--- config.mk ---
export PLATFORM = ihp-sg13g2
export DESIGN_NAME = mac_operand_sequencer
export DESIGN_NICKNAME = d
export VERILOG_FILES = /design/src/rtl/mac_operand_sequencer_pkg.sv /design/src/rtl/mac_operand_sequencer_fifo.sv /design/src/rtl/mac_operand_sequencer.sv
export SDC_FILE = /design/constraint.sdc
export NUM_CORES = 1
export LEC_CHECK = 0
export ABC_AREA = 1
export BUFFER_PORTS_ARGS = -buffer_cell sg13g2_buf_2
export CORE_MARGIN = 18
export CORE_UTILIZATION = 55
export DETAILED_ROUTE_END_ITERATION = 7
export PLACE_DENSITY = 0.75
export RECOVER_POWER = 100
export REMOVE_ABC_BUFFERS = 1
export SYNTH_ARGS = -nofsm -noshare
export SYNTH_HDL_FRONTEND = slang
export SYNTH_SLANG_ARGS = --single-unit
--- constraint.sdc ---
create_clock -name clockPulse -period 1.86 [get_ports clockPulse]
set_input_delay 0.372 -clock clockPulse [delete_from_list [all_inputs] [get_ports clockPulse]]
set_output_delay 0.372 -clock clockPulse [all_outputs]
set_load 0.01 [all_outputs]
--- src/rtl/mac_operand_sequencer_pkg.sv ---
// Shared types and default sizing for the MAC operand sequencer and its FIFO.
package mac_operand_sequencer_pkg;

  localparam int DEF_WIDTH    = 8;
  localparam int DEF_DEPTH    = 4;
  localparam int DEF_LENW     = 4;
  localparam int RESULT_WIDTH = 2 * DEF_WIDTH;

  typedef enum logic [2:0] {
    IDLE  = 3'd0,
    CLEAR = 3'd1,
    RUN   = 3'd2,
    DRAIN = 3'd3,
    DONE  = 3'd4
  } seqState_t;

endpackage

--- src/rtl/mac_operand_sequencer_fifo.sv ---
// Synchronous FIFO holding operand pairs packed as {first, second}.
module operand_fifo #(
  parameter int WIDTH = 8,
  parameter int DEPTH = 4
) (
  input  logic               clockPulse,
  input  logic               Reset,
  input  logic               push,
  input  logic               pop,
  input  logic [2*WIDTH-1:0] pushData,
  output logic               full,
  output logic               empty,
  output logic [2*WIDTH-1:0] head
);

  localparam int PTRW = $clog2(DEPTH);
  localparam logic [PTRW:0]   FULL_COUNT = (PTRW + 1)'(DEPTH);
  localparam logic [PTRW:0]   CNT_ONE    = (PTRW + 1)'(1);
  localparam logic [PTRW-1:0] PTR_ONE    = PTRW'(1);

  logic [2*WIDTH-1:0] mem_r [DEPTH];
  logic [PTRW-1:0]    wrPtr_r;
  logic [PTRW-1:0]    rdPtr_r;
  logic [PTRW:0]      count_r;
  logic               doPush_s;
  logic               doPop_s;

  assign doPush_s = push && !full;
  assign doPop_s  = pop && !empty;
  assign full     = (count_r == FULL_COUNT);
  assign empty    = (count_r == {(PTRW + 1){1'b0}});
  assign head     = mem_r[rdPtr_r];

  // Pointer and occupancy bookkeeping; reset empties the queue.
  always_ff @(posedge clockPulse) begin
    if (!Reset) begin
      wrPtr_r <= {PTRW{1'b0}};
      rdPtr_r <= {PTRW{1'b0}};
      count_r <= {(PTRW + 1){1'b0}};
    end else begin
      if (doPush_s) begin
        wrPtr_r <= wrPtr_r + PTR_ONE;
      end
      if (doPop_s) begin
        rdPtr_r <= rdPtr_r + PTR_ONE;
      end
      case ({doPush_s, doPop_s})
        2'b10:   count_r <= count_r + CNT_ONE;
        2'b01:   count_r <= count_r - CNT_ONE;
        default: count_r <= count_r;
      endcase
    end
  end

  // Entry storage; contents are only meaningful between push and pop.
  always_ff @(posedge clockPulse) begin
    if (doPush_s) begin
      mem_r[wrPtr_r] <= pushData;
    end
  end

endmodule

--- src/rtl/mac_operand_sequencer.sv ---
// Feeds buffered operand pairs to the MAC stage, one dot-product job per start,
// with zero operands whenever no pair is being issued.
module mac_operand_sequencer
  import mac_operand_sequencer_pkg::*;
#(
  parameter int WIDTH = DEF_WIDTH,
  parameter int DEPTH = DEF_DEPTH,
  parameter int LENW  = DEF_LENW
) (
  input  logic             clockPulse,
  input  logic             Reset,
  input  logic             inValid,
  output logic             inReady,
  input  logic [WIDTH-1:0] inOne,
  input  logic [WIDTH-1:0] inTwo,
  input  logic             start,
  input  logic [LENW-1:0]  vecLen,
  output logic             busy,
  output logic [WIDTH-1:0] numberOne,
  output logic [WIDTH-1:0] numberTwo,
  output logic             macClear,
  output logic             done
);

  localparam logic [LENW-1:0] LEN_ONE = LENW'(1);

  seqState_t          state_r;
  seqState_t          stateNext_s;
  logic [LENW-1:0]    remaining_r;
  logic [LENW-1:0]    remainingNext_s;
  logic [WIDTH-1:0]   opOne_r;
  logic [WIDTH-1:0]   opTwo_r;
  logic [WIDTH-1:0]   opOneNext_s;
  logic [WIDTH-1:0]   opTwoNext_s;
  logic               busy_r;
  logic               done_r;
  logic               clear_r;
  logic               pop_s;
  logic               full_s;
  logic               empty_s;
  logic [2*WIDTH-1:0] head_s;

  operand_fifo #(
    .WIDTH (WIDTH),
    .DEPTH (DEPTH)
  ) u_fifo (
    .clockPulse (clockPulse),
    .Reset      (Reset),
    .push       (inValid && inReady),
    .pop        (pop_s),
    .pushData   ({inOne, inTwo}),
    .full       (full_s),
    .empty      (empty_s),
    .head       (head_s)
  );

  // Next-state, remaining count and operand selection.
  always_comb begin
    stateNext_s     = state_r;
    remainingNext_s = remaining_r;
    opOneNext_s     = {WIDTH{1'b0}};
    opTwoNext_s     = {WIDTH{1'b0}};
    pop_s           = 1'b0;
    case (state_r)
      IDLE: begin
        if (start) begin
          stateNext_s     = CLEAR;
          remainingNext_s = vecLen;
        end else begin
          stateNext_s = IDLE;
        end
      end
      CLEAR: begin
        if (remaining_r != {LENW{1'b0}}) begin
          stateNext_s = RUN;
        end else begin
          stateNext_s = DONE;
        end
      end
      RUN: begin
        // An empty FIFO leaves the zero defaults in place as a bubble.
        if (!empty_s) begin
          pop_s           = 1'b1;
          opOneNext_s     = head_s[2*WIDTH-1:WIDTH];
          opTwoNext_s     = head_s[WIDTH-1:0];
          remainingNext_s = remaining_r - LEN_ONE;
          if (remaining_r == LEN_ONE) begin
            stateNext_s = DRAIN;
          end else begin
            stateNext_s = RUN;
          end
        end else begin
          stateNext_s = RUN;
        end
      end
      DRAIN:   stateNext_s = DONE;
      DONE:    stateNext_s = IDLE;
      default: stateNext_s = IDLE;
    endcase
  end

  // State, counter, operand and status flag registers.
  always_ff @(posedge clockPulse) begin
    if (!Reset) begin
      state_r     <= IDLE;
      remaining_r <= {LENW{1'b0}};
      opOne_r     <= {WIDTH{1'b0}};
      opTwo_r     <= {WIDTH{1'b0}};
      busy_r      <= 1'b0;
      done_r      <= 1'b0;
      clear_r     <= 1'b0;
    end else begin
      state_r     <= stateNext_s;
      remaining_r <= remainingNext_s;
      opOne_r     <= opOneNext_s;
      opTwo_r     <= opTwoNext_s;
      busy_r      <= (stateNext_s != IDLE);
      done_r      <= (stateNext_s == DONE);
      clear_r     <= (stateNext_s == CLEAR);
    end
  end

  // Reset forces safe values immediately, not only after the sampling edge.
  assign inReady   = Reset && !full_s;
  assign busy      = Reset && busy_r;
  assign done      = Reset && done_r;
  assign macClear  = !Reset || clear_r;
  assign numberOne = Reset ? opOne_r : {WIDTH{1'b0}};
  assign numberTwo = Reset ? opTwo_r : {WIDTH{1'b0}};

endmodule

After elaboration in Yosys (flattened, before gate mapping)
Memories as Yosys holds them, arrays and structs flattened. A register that Yosys moved wholly into a read port is not among the register bits.
Index checks and enable logic that the tools add are counted.
Widths: inputs -> output; s select.
{ "word_totals": {"regBits": 17, "mem_bits_rw": 64, "in_bits": 24, "out_inout_bits": 20, "word_cells": 60, "mem_count": 1} }
{ "memory_table": {"columns": ["memory", "depth", "word_bits", "rd", "rd_ports_with_merged_regs", "write_ports", "line_no", "source"], "rows": [
  ["u_fifo.mem_r", 4, 16, 1, 1, 1, "mac_operand_sequencer_fifo.sv:21", "logic [2*WIDTH-1:0] mem_r [DEPTH];"]
]} }
{ "classes": {"n_addsub": 5, "n_eq_ne": 11, "muxes": 15, "bitwise_logic": 2, "n_reduce_logical": 18} }
{ "ops": {"columns": ["op", "count"], "rows": [
  ["$mux 8", 2],
  ["$pmux 3 s4", 1],
  ["$mux 4", 2],
  ["$pmux 4 s2", 1],
  ["$eq 3x1->1 const B", 2],
  ["$eq 3x2->1 const B", 2],
  ["$eq 3x3->1 const B", 2],
  ["$logic_and 1x1->1", 6],
  ["$logic_not 3->1", 2],
  ["$mux 1", 6],
  ["$mux 3", 2],
  ["$pmux 3 s2", 1],
  ["$add 2x1->2 const B", 2],
  ["$eq 4x1->1 const B", 1],
  ["$ne 2x2->1 const B", 2],
  ["$reduce_bool 2->1", 2],
  ["$reduce_bool 4->1", 1],
  ["$sub 4x1->4 const B", 1],
  ["$add 3x1->3 const B", 1],
  ["$logic_not 1->1", 3],
  ["$reduce_and 3->1", 1],
  ["$reduce_bool 3->1", 1],
  ["$reduce_or 3->1", 1],
  ["$sub 3x1->3 const B", 1],
  ["4 further kinds", 5]
]} }

Logic depth before layout (Yosys ltp)
Gate-level depths: netlist (run 1).
{ "logic_depth": {"depth_word": 7, "depth_mapped": 9} }

By module
Synthesis (run 1) repeated with hierarchy kept, for this count alone.
{ "hier_totals": {"hier_cells": 510, "hier_area_um2": 8285.8} }
{ "modules_own_cells": {"columns": ["module", "instances", "cells_per_inst", "area_each_um2", "seq_area_each_um2"], "rows": [
  ["operand_fifo", 1, 375, 6141.1, 3576.2],
  ["mac_operand_sequencer", 1, 135, 2144.6, 1224.7]
]} }

Least setup slack after synthesis (run 1)
No wires, ideal clock.
{ "synth_path": {"kind": "input to register", "startpoint": "input Reset", "endpoint": "memory u_fifo.mem_r[0][10] (netlist name)", "arrival_ns": 0.964, "setup_slack_ns": 0.773, "cell_stages": 8, "path_buffers": 3, "cell_sequence": "buf_8 -> nand2_1 -> nor2b_2 -> nand3_1 -> buf_1 -> buf_2 -> nand2_1 -> o21ai_1"} }
{ "synth_via": {"elab_chain_cells": 5} }
{ "synth_lines": {"columns": ["item", "line_no", "source"], "rows": [
  ["start: declaration", "mac_operand_sequencer.sv:11", "input logic Reset,"],
  ["$logic_and 1x1->1", "mac_operand_sequencer.sv:124", "assign inReady = Reset && !full_s;"],
  ["$logic_and 1x1->1", "mac_operand_sequencer.sv:49", ".push (inValid && inReady),"],
  ["$logic_and 1x1->1", "mac_operand_sequencer_fifo.sv:28", "assign doPush_s = push && !full;"],
  ["$mux 1", "mac_operand_sequencer_fifo.sv:57", "if (doPush_s) begin"],
  ["$mux 1 (not written as such)", "mac_operand_sequencer_fifo.sv:58", "mem_r[wrPtr_r] <= pushData;"],
  ["end: declaration", "mac_operand_sequencer_fifo.sv:21", null]
]} }
No other way between the ends.

Worst setup path after layout (run 1)
{ "layout_path": {"startpoint": "input Reset", "endpoint": "output numberTwo[2]"} }
{ "layout_via": {"elab_chain_cells": 1} }
{ "layout_lines": {"columns": ["item", "line_no", "source"], "rows": [
  ["$mux 8", "mac_operand_sequencer.sv:129", "assign numberTwo = Reset ? opTwo_r : {WIDTH{1'b0}};"],
  ["end: declaration", "mac_operand_sequencer.sv:20", "output logic [WIDTH-1:0] numberTwo,"]
]} }
No other way between the ends.

==> impl_metrics.json, run 1 <==
{
  "r2r_start": "u_fifo.count_r[0]",
  "worst_pin_slew_ns": 0.386,
  "cts_made_buffers": 17,
  "synth-seq-area-share_pct": 57.5,
  "clk_pin_slew_worst_paths_ns": 0.03,
  "min_path_cells": 3,
  "drt-wirelength-per-cell_um": 19.9,
  "synth_top_cell_area_share_pct": 57.5,
  "fin_hold_ws_ns": 0.235,
  "ys_ff_latch": 96,
  "clock_sinks": 96,
  "hold_viol": 0,
  "finish.utilization_pct": 64.9,
  "ys_types": 23,
  "finalClockSkew_ns": 0.00236,
  "netlist_area_sq_um": 8170,
  "irDropWorstVdd_mv": 6.23,
  "status": "finished with violations",
  "dieArea_sq_um": 24900,
  "detail-route-antenna-nets": 0,
  "critPathMaxFanout": 8,
  "drv_cap": 0,
  "core_area_sq_um": 14700,
  "cts_setup_buffers": 0,
  "via_count": 3509,
  "grt_usage_pct": 7.71,
  "relSlewSlack_pct": 84.6,
  "startpoint_type": "input pin",
  "rr_worst_depth": 8,
  "reg2reg_to": "u_fifo.mem_r[3][4]",
  "period_share_pct": 80.8,
  "syn_avg_cell_area_sq_um": 16.3,
  "hold_path_startpoint": "start",
  "rsz0062_at_grt": "false",
  "nFillCells": 775,
  "die_w_um": 158,
  "antenna_found_initial": 0,
  "root_buffer": "buf_4",
  "drt-initial-drc-count": 255,
  "port_buffers": 43,
  "worstPathRequired_ns": 1.49,
  "grt_pass1_vias": 3662,
  "routabilityCongestion": 0.464,
  "hold_path_end": "clear_r",
  "htree_levels": 4,
  "power_density_nw_per_um2": 493,
  "via_per_inst": 5.27,
  "diodes": 0,
  "synth_area_leader_cell": "dfrbpq_1",
  "postCtsHoldBufs": 0,
  "grt_pass1_wl_um": 22100,
  "hold_class": "in2reg",
  "drc": 0,
  "num_io_pins": 44,
  "cp-end-kind": "output pin",
  "min_period_ns": 1.50,
  "final_nets": 692,
  "worst_slack_ns": 0.357,
  "final_layout_size_suffix_gt1_share_pct": 7.21,
  "start_util_pct": 55.6,
  "nWellTaps": 0,
  "violations": "max-fanout violations",
  "worstPathArrival_ns": 1.13,
  "finalMaxSlewViolations": 0,
  "dp_hpwl_um": 10300,
  "place_ws_ns": 0.350,
  "grt_overflow_total": 0,
  "fmax_mhz": 665,
  "grt_max_degree": 17,
  "syn2layout_area_growth_pct": 16.6,
  "syn-instance-count": 500,
  "multiInputGateArea_sq_um": 2720,
  "die_h_um": 158,
  "p_leak_nw": 360,
  "ctsResizeCount": 0,
  "num_rows": 32,
  "cts_tree": "built",
  "regArea_sq_um": 4700,
  "finalWirelength_um": 13200,
  "ys_warn_count": 1,
  "setup_viol": 0,
  "first_pass_iters": 4,
  "worstSetupPathType": "in2out",
  "drv_fanout": 1,
  "synth_area_leaders": "dfrbpq_1 (58%), o21ai_1 (9.7%), nand2_1 (8.2%), a21oi_1 (4.8%), inv_1 (4.3%)",
  "finalSetupTns_ns": 0,
  "clockBufferDepth": 2,
  "clock_latency_ns": 0.34,
  "r2r_slack_ns": 0.37
}
## routing by layer
metal   wire (um)  vias up  track usage, %  share of wire (%)
Metal5          0        -               0                  0
Metal4        359        0          0.0185                2.7
Metal3       5460       69            11.2                 41
Metal2       7420     1526            20.7                 56
Metal1          -     1914               -                  -
## how the worst max path moves through the flow
stage / end / start / cells after the start / slack, ns
floorplan: u_fifo.mem_r[0][0] / Reset / 4 / 0.33
global placement: numberTwo[2] / Reset / 6 / 0.42
detailed placement: u_fifo.mem_r[2][7] / Reset / 6 / 0.35
CTS: numberTwo[6] / Reset / 6 / 0.39
global route: u_fifo.mem_r[0][2] / u_fifo.count_r[0] / 8 / 0.17
finish: numberTwo[2] / Reset / 6 / 0.36
## through the flow
stage                     instances  total power (W)  cell area [sq um]
after detailed placement        649          0.00360               9250
final                           666          0.00470               9530
after global placement          649          0.00358               9250
after CTS                       666          0.00473               9640
after floorplan                 566          0.00349               8550
after global routing            666          0.00488               9530
## cells in the mapped netlist
master and n:
nor3_1 6, nand2_1 92, tiehi 1, inv_1 64, buf_2 2, nor2b_2 1, dfrbpq_1 96, nor2b_1 4
xnor2_1 2, buf_4 12, nand2b_1 2, nor2_2 14, buf_1 14, nor2_1 22, nand2_2 5, inv_2 4
nand3_1 9, nand4_1 1, nor4_1 2, buf_8 1, a21oi_1 43, mux2_1 16, o21ai_1 87
## state kept, by name (all words and copies together), names as in the netlist
| signal | count |
|---|---|
| u_fifo.mem_r | 64 |
| opOne_r | 8 |
| opTwo_r | 8 |
| remaining_r | 4 |
| state_r | 3 |
| u_fifo.count_r | 3 |
| u_fifo.rdPtr_r | 2 |
| u_fifo.wrPtr_r | 2 |
| busy_r | 1 |
| clear_r | 1 |
## cell type report
cell class	count	share of cell area (%)
Sequential cell	96	49.3
Clock buffer	17	4.11
Tie cell	96	7.31
Timing Repair Buffer	83	6.83
Multi-Input combinational cell	306	28.5
Inverter	68	3.90
## critical path: stages
cell	delay (ns)
buf_1	0.13
buf_1	0.20
buf_1	0.21
nand2_1	0.08
inv_1	0.04
buf_1	0.10
## placed cells by master, fill, tap and decap left out, types with 5 or more instances in the layout
cell type  netlist  routed
buf_2            2      23
nand2_1         92      96
mux2_1          16      16
inv_1           64      67
nand3_1          9       9
nor2b_1          4       5
o21ai_1         87      87
buf_1           14      59
buf_8            1      16
dfrbpq_1        96      96
a21oi_1         43      43
nor2_2          14       5
nor3_1           6       6
tiehi            1      96
nor2_1          22      31
## where the power goes
group	switching, W	total (W)	internal, W
combinational	0.000199	0.000349	0.000151
sequential	0.0000919	0.00322	0.00313
clock	0.000480	0.00113	0.000648
total	0.000771	0.00470	0.00393
## cell families after synthesis
| group | share of synthesized area, % |
|---|---|
| buf+inv | 8.50 |
| compound gates | 14.4 |
| xor+xnor | 0.355 |
| simple gates | 15.5 |
| flops | 57.5 |
| mux | 3.55 |
| other cells | 0.0888 |
(Power assumes the default switching activity.)
==> run 2: changes to the inputs <==
==> constraint.sdc (replaced) <==
create_clock -name clockPulse -period 1.45 [get_ports clockPulse]
set_input_delay 0.29 -clock clockPulse [delete_from_list [all_inputs] [get_ports clockPulse]]
set_output_delay 0.29 -clock clockPulse [all_outputs]
set_load 0.01 [all_outputs]
==> run 2 against run 1 <==
Effect of this change:
- the run still ends with max-fanout violations unresolved
- die area stayed put
- cell area up 0.57%
- sequential share of layout area is 0.28 points lower
- combinational power rose by 30%
- setup slack got worse by 0.20 ns
- hold slack got worse by 0.082 ns
- final cell count grew 0.45%
- first-iteration DRC count shrank 20%
- critical path depth is the same
- register-to-register slack lost 0.16 ns
- non-clock buffer count increased by 3
- via count is essentially flat
==> impl_metrics.json, run 2 (synthesis gave the netlist of run 1 again) <==
{
  "hold_viol": 0,
  "postCtsHoldBufs": 0,
  "crit_buf_inv": 5,
  "violations": "max-fanout violations",
  "rsz0062_at_grt": "false",
  "dieArea_sq_um": 24900,
  "via_per_inst": 5.25,
  "multiInputGateArea_sq_um": 2730,
  "critPathMaxFanout": 8,
  "grt_overflow_total": 0,
  "cp-end-kind": "output pin",
  "htree_levels": 4,
  "p_leak_nw": 365,
  "rr_worst_depth": 8,
  "p_int_w": 0.00505,
  "routabilityCongestion": 0.467,
  "fin_hold_ws_ns": 0.153,
  "cpMaxStageDelayCell": "buf_1",
  "drv_cap": 0,
  "nWellTaps": 0,
  "swShare_pct": 16.4,
  "reg2reg_to": "u_fifo.mem_r[3][12]",
  "drt-wirelength-per-cell_um": 19.7,
  "power_density_nw_per_um2": 630,
  "drt-initial-drc-count": 205,
  "fmax_mhz": 775,
  "final_cell_mix": "dfrbpq_1 (96), tiehi (96), nand2_1 (93)",
  "drv_fanout": 1,
  "grt_pass1_wl_um": 21800,
  "ctsResizeCount": 0,
  "detail-route-antenna-nets": 0,
  "stdcell_count": 669,
  "seq_power_share_pct": 68.5,
  "final_nets": 695,
  "clk_pin_slew_worst_paths_ns": 0.03,
  "p_switching_w": 0.000989,
  "final_layout_size_suffix_gt1_share_pct": 8.67,
  "worstSetupPathType": "in2out",
  "syn2layout_area_growth_pct": 17.3,
  "startpoint_type": "input pin",
  "worst_pin_slew_ns": 0.337,
  "clockBufferDepth": 2,
  "num_rows": 32,
  "min_period_ns": 1.29,
  "die_w_um": 158,
  "cts_tree": "built",
  "top_register": "u_fifo.mem_r",
  "power.share.clock_pct": 24.0,
  "first_pass_iters": 4,
  "pwr-share-comb_pct": 7.5,
  "largest_reg_flops": 64,
  "port_buffers": 43,
  "antenna_found_initial": 0,
  "crit_end": "numberTwo[2]",
  "regArea_sq_um": 4700,
  "clock_latency_ns": 0.34,
  "hold_class": "in2reg",
  "via_count": 3510,
  "num_io_pins": 44,
  "die_h_um": 158,
  "period_share_pct": 89.0,
  "finalWirelength_um": 13200,
  "dp.cells": 652,
  "crit_path_cell_trace": "buf_2, buf_1, buf_1, nand2_1, inv_1, buf_1",
  "nFillCells": 731,
  "diodes": 0,
  "r2r_start": "u_fifo.count_r[0]",
  "stdcell_area_sq_um": 9590,
  "setup_viol": 0,
  "cp-startpoint": "Reset",
  "dpl-instance-area_sq_um": 9280,
  "worstPathArrival_ns": 1.00,
  "r2r_slack_ns": 0.21,
  "status": "finished with violations",
  "grt_usage_pct": 7.69,
  "crit_family": "buffers and inverters",
  "start_util_pct": 55.6,
  "cts_made_buffers": 17,
  "grt_pass1_vias": 3695,
  "relSlewSlack_pct": 86.6,
  "grt_max_degree": 17,
  "dp_hpwl_um": 10200,
  "crit_top_cell": "buf_1",
  "path_depth": 6,
  "reg_top3": "u_fifo.mem_r (64), opOne_r (8), opTwo_r (8)",
  "irDropWorstVdd_mv": 9.24,
  "finalMaxSlewViolations": 0,
  "root_buffer": "buf_4",
  "drc": 0,
  "cts_setup_buffers": 0,
  "cp_slowest_stage_delay_ns": 0.20,
  "worstPathRequired_ns": 1.16,
  "clock_sinks": 96,
  "core_area_sq_um": 14700,
  "finalClockSkew_ns": 0.00573
}
[run 2: worst min-delay path by stage]
stage / from / endpoint / slack (ns) / cells past startpoint
2_1_floorplan: state_r[2] / state_r[2] / 0.27 / 1
3_3_place_gp: u_fifo.mem_r[0][1] / u_fifo.mem_r[0][1] / 0.28 / 2
3_5_place_dp: u_fifo.mem_r[3][2] / u_fifo.mem_r[3][2] / 0.28 / 2
4_1_cts: start / clear_r / 0.14 / 3
5_1_grt: start / clear_r / 0.12 / 3
6_report: start / clear_r / 0.15 / 3
[run 2: per-layer routing]
layer | up-vias | global-route usage [%] | wire length, um
Metal5 | - | 0 | 6
Metal4 | 2 | 0 | 285
Metal3 | 53 | 11.9 | 5600
Metal2 | 1536 | 19.8 | 7270
Metal1 | 1919 | - | -
[run 2: layout make-up]
type	count	share of cell area (%)
tie	96	7.27
clock buffer	17	4.09
multi-input combinational	306	28.5
inverter	68	3.94
sequential	96	49.1
timing repair buffer	86	7.19
[run 2: worst reg2reg max path, stage by stage (launching register included)]
cell and delay, ns:
dfrbpq_1 0.22, nor2_2 0.07, nand2_2 0.04, nand3_1 0.10, nor2_2 0.11, nand2_2 0.14, buf_1 0.18, buf_2 0.15
o21ai_1 0.10
[run 2: power groups by stage]
stage / Combinational [W] / Clock [W] / Sequential (W)
CTS: 0.000459 / 0.00149 / 0.00413
detailed placement: 0.000457 / 0 / 0.00417
global placement: 0.000433 / 0 / 0.00416
global route: 0.000528 / 0.00157 / 0.00416
finish: 0.000455 / 0.00145 / 0.00413
floorplan: 0.000334 / 0 / 0.00414
[run 2: through the flow]
stage	utilization [%]	setup TNS, ns	power, W	worst slack, ns
3_5_place_dp	63.2	0	0.00463	0.127
5_1_grt	65.3	0	0.00625	0.0384
2_1_floorplan	-	-0.303	0.00447	-0.00947
4_1_cts	65.8	0	0.00608	0.136
3_3_place_gp	63.2	0	0.00460	0.181
6_report	65.3	0	0.00604	0.160
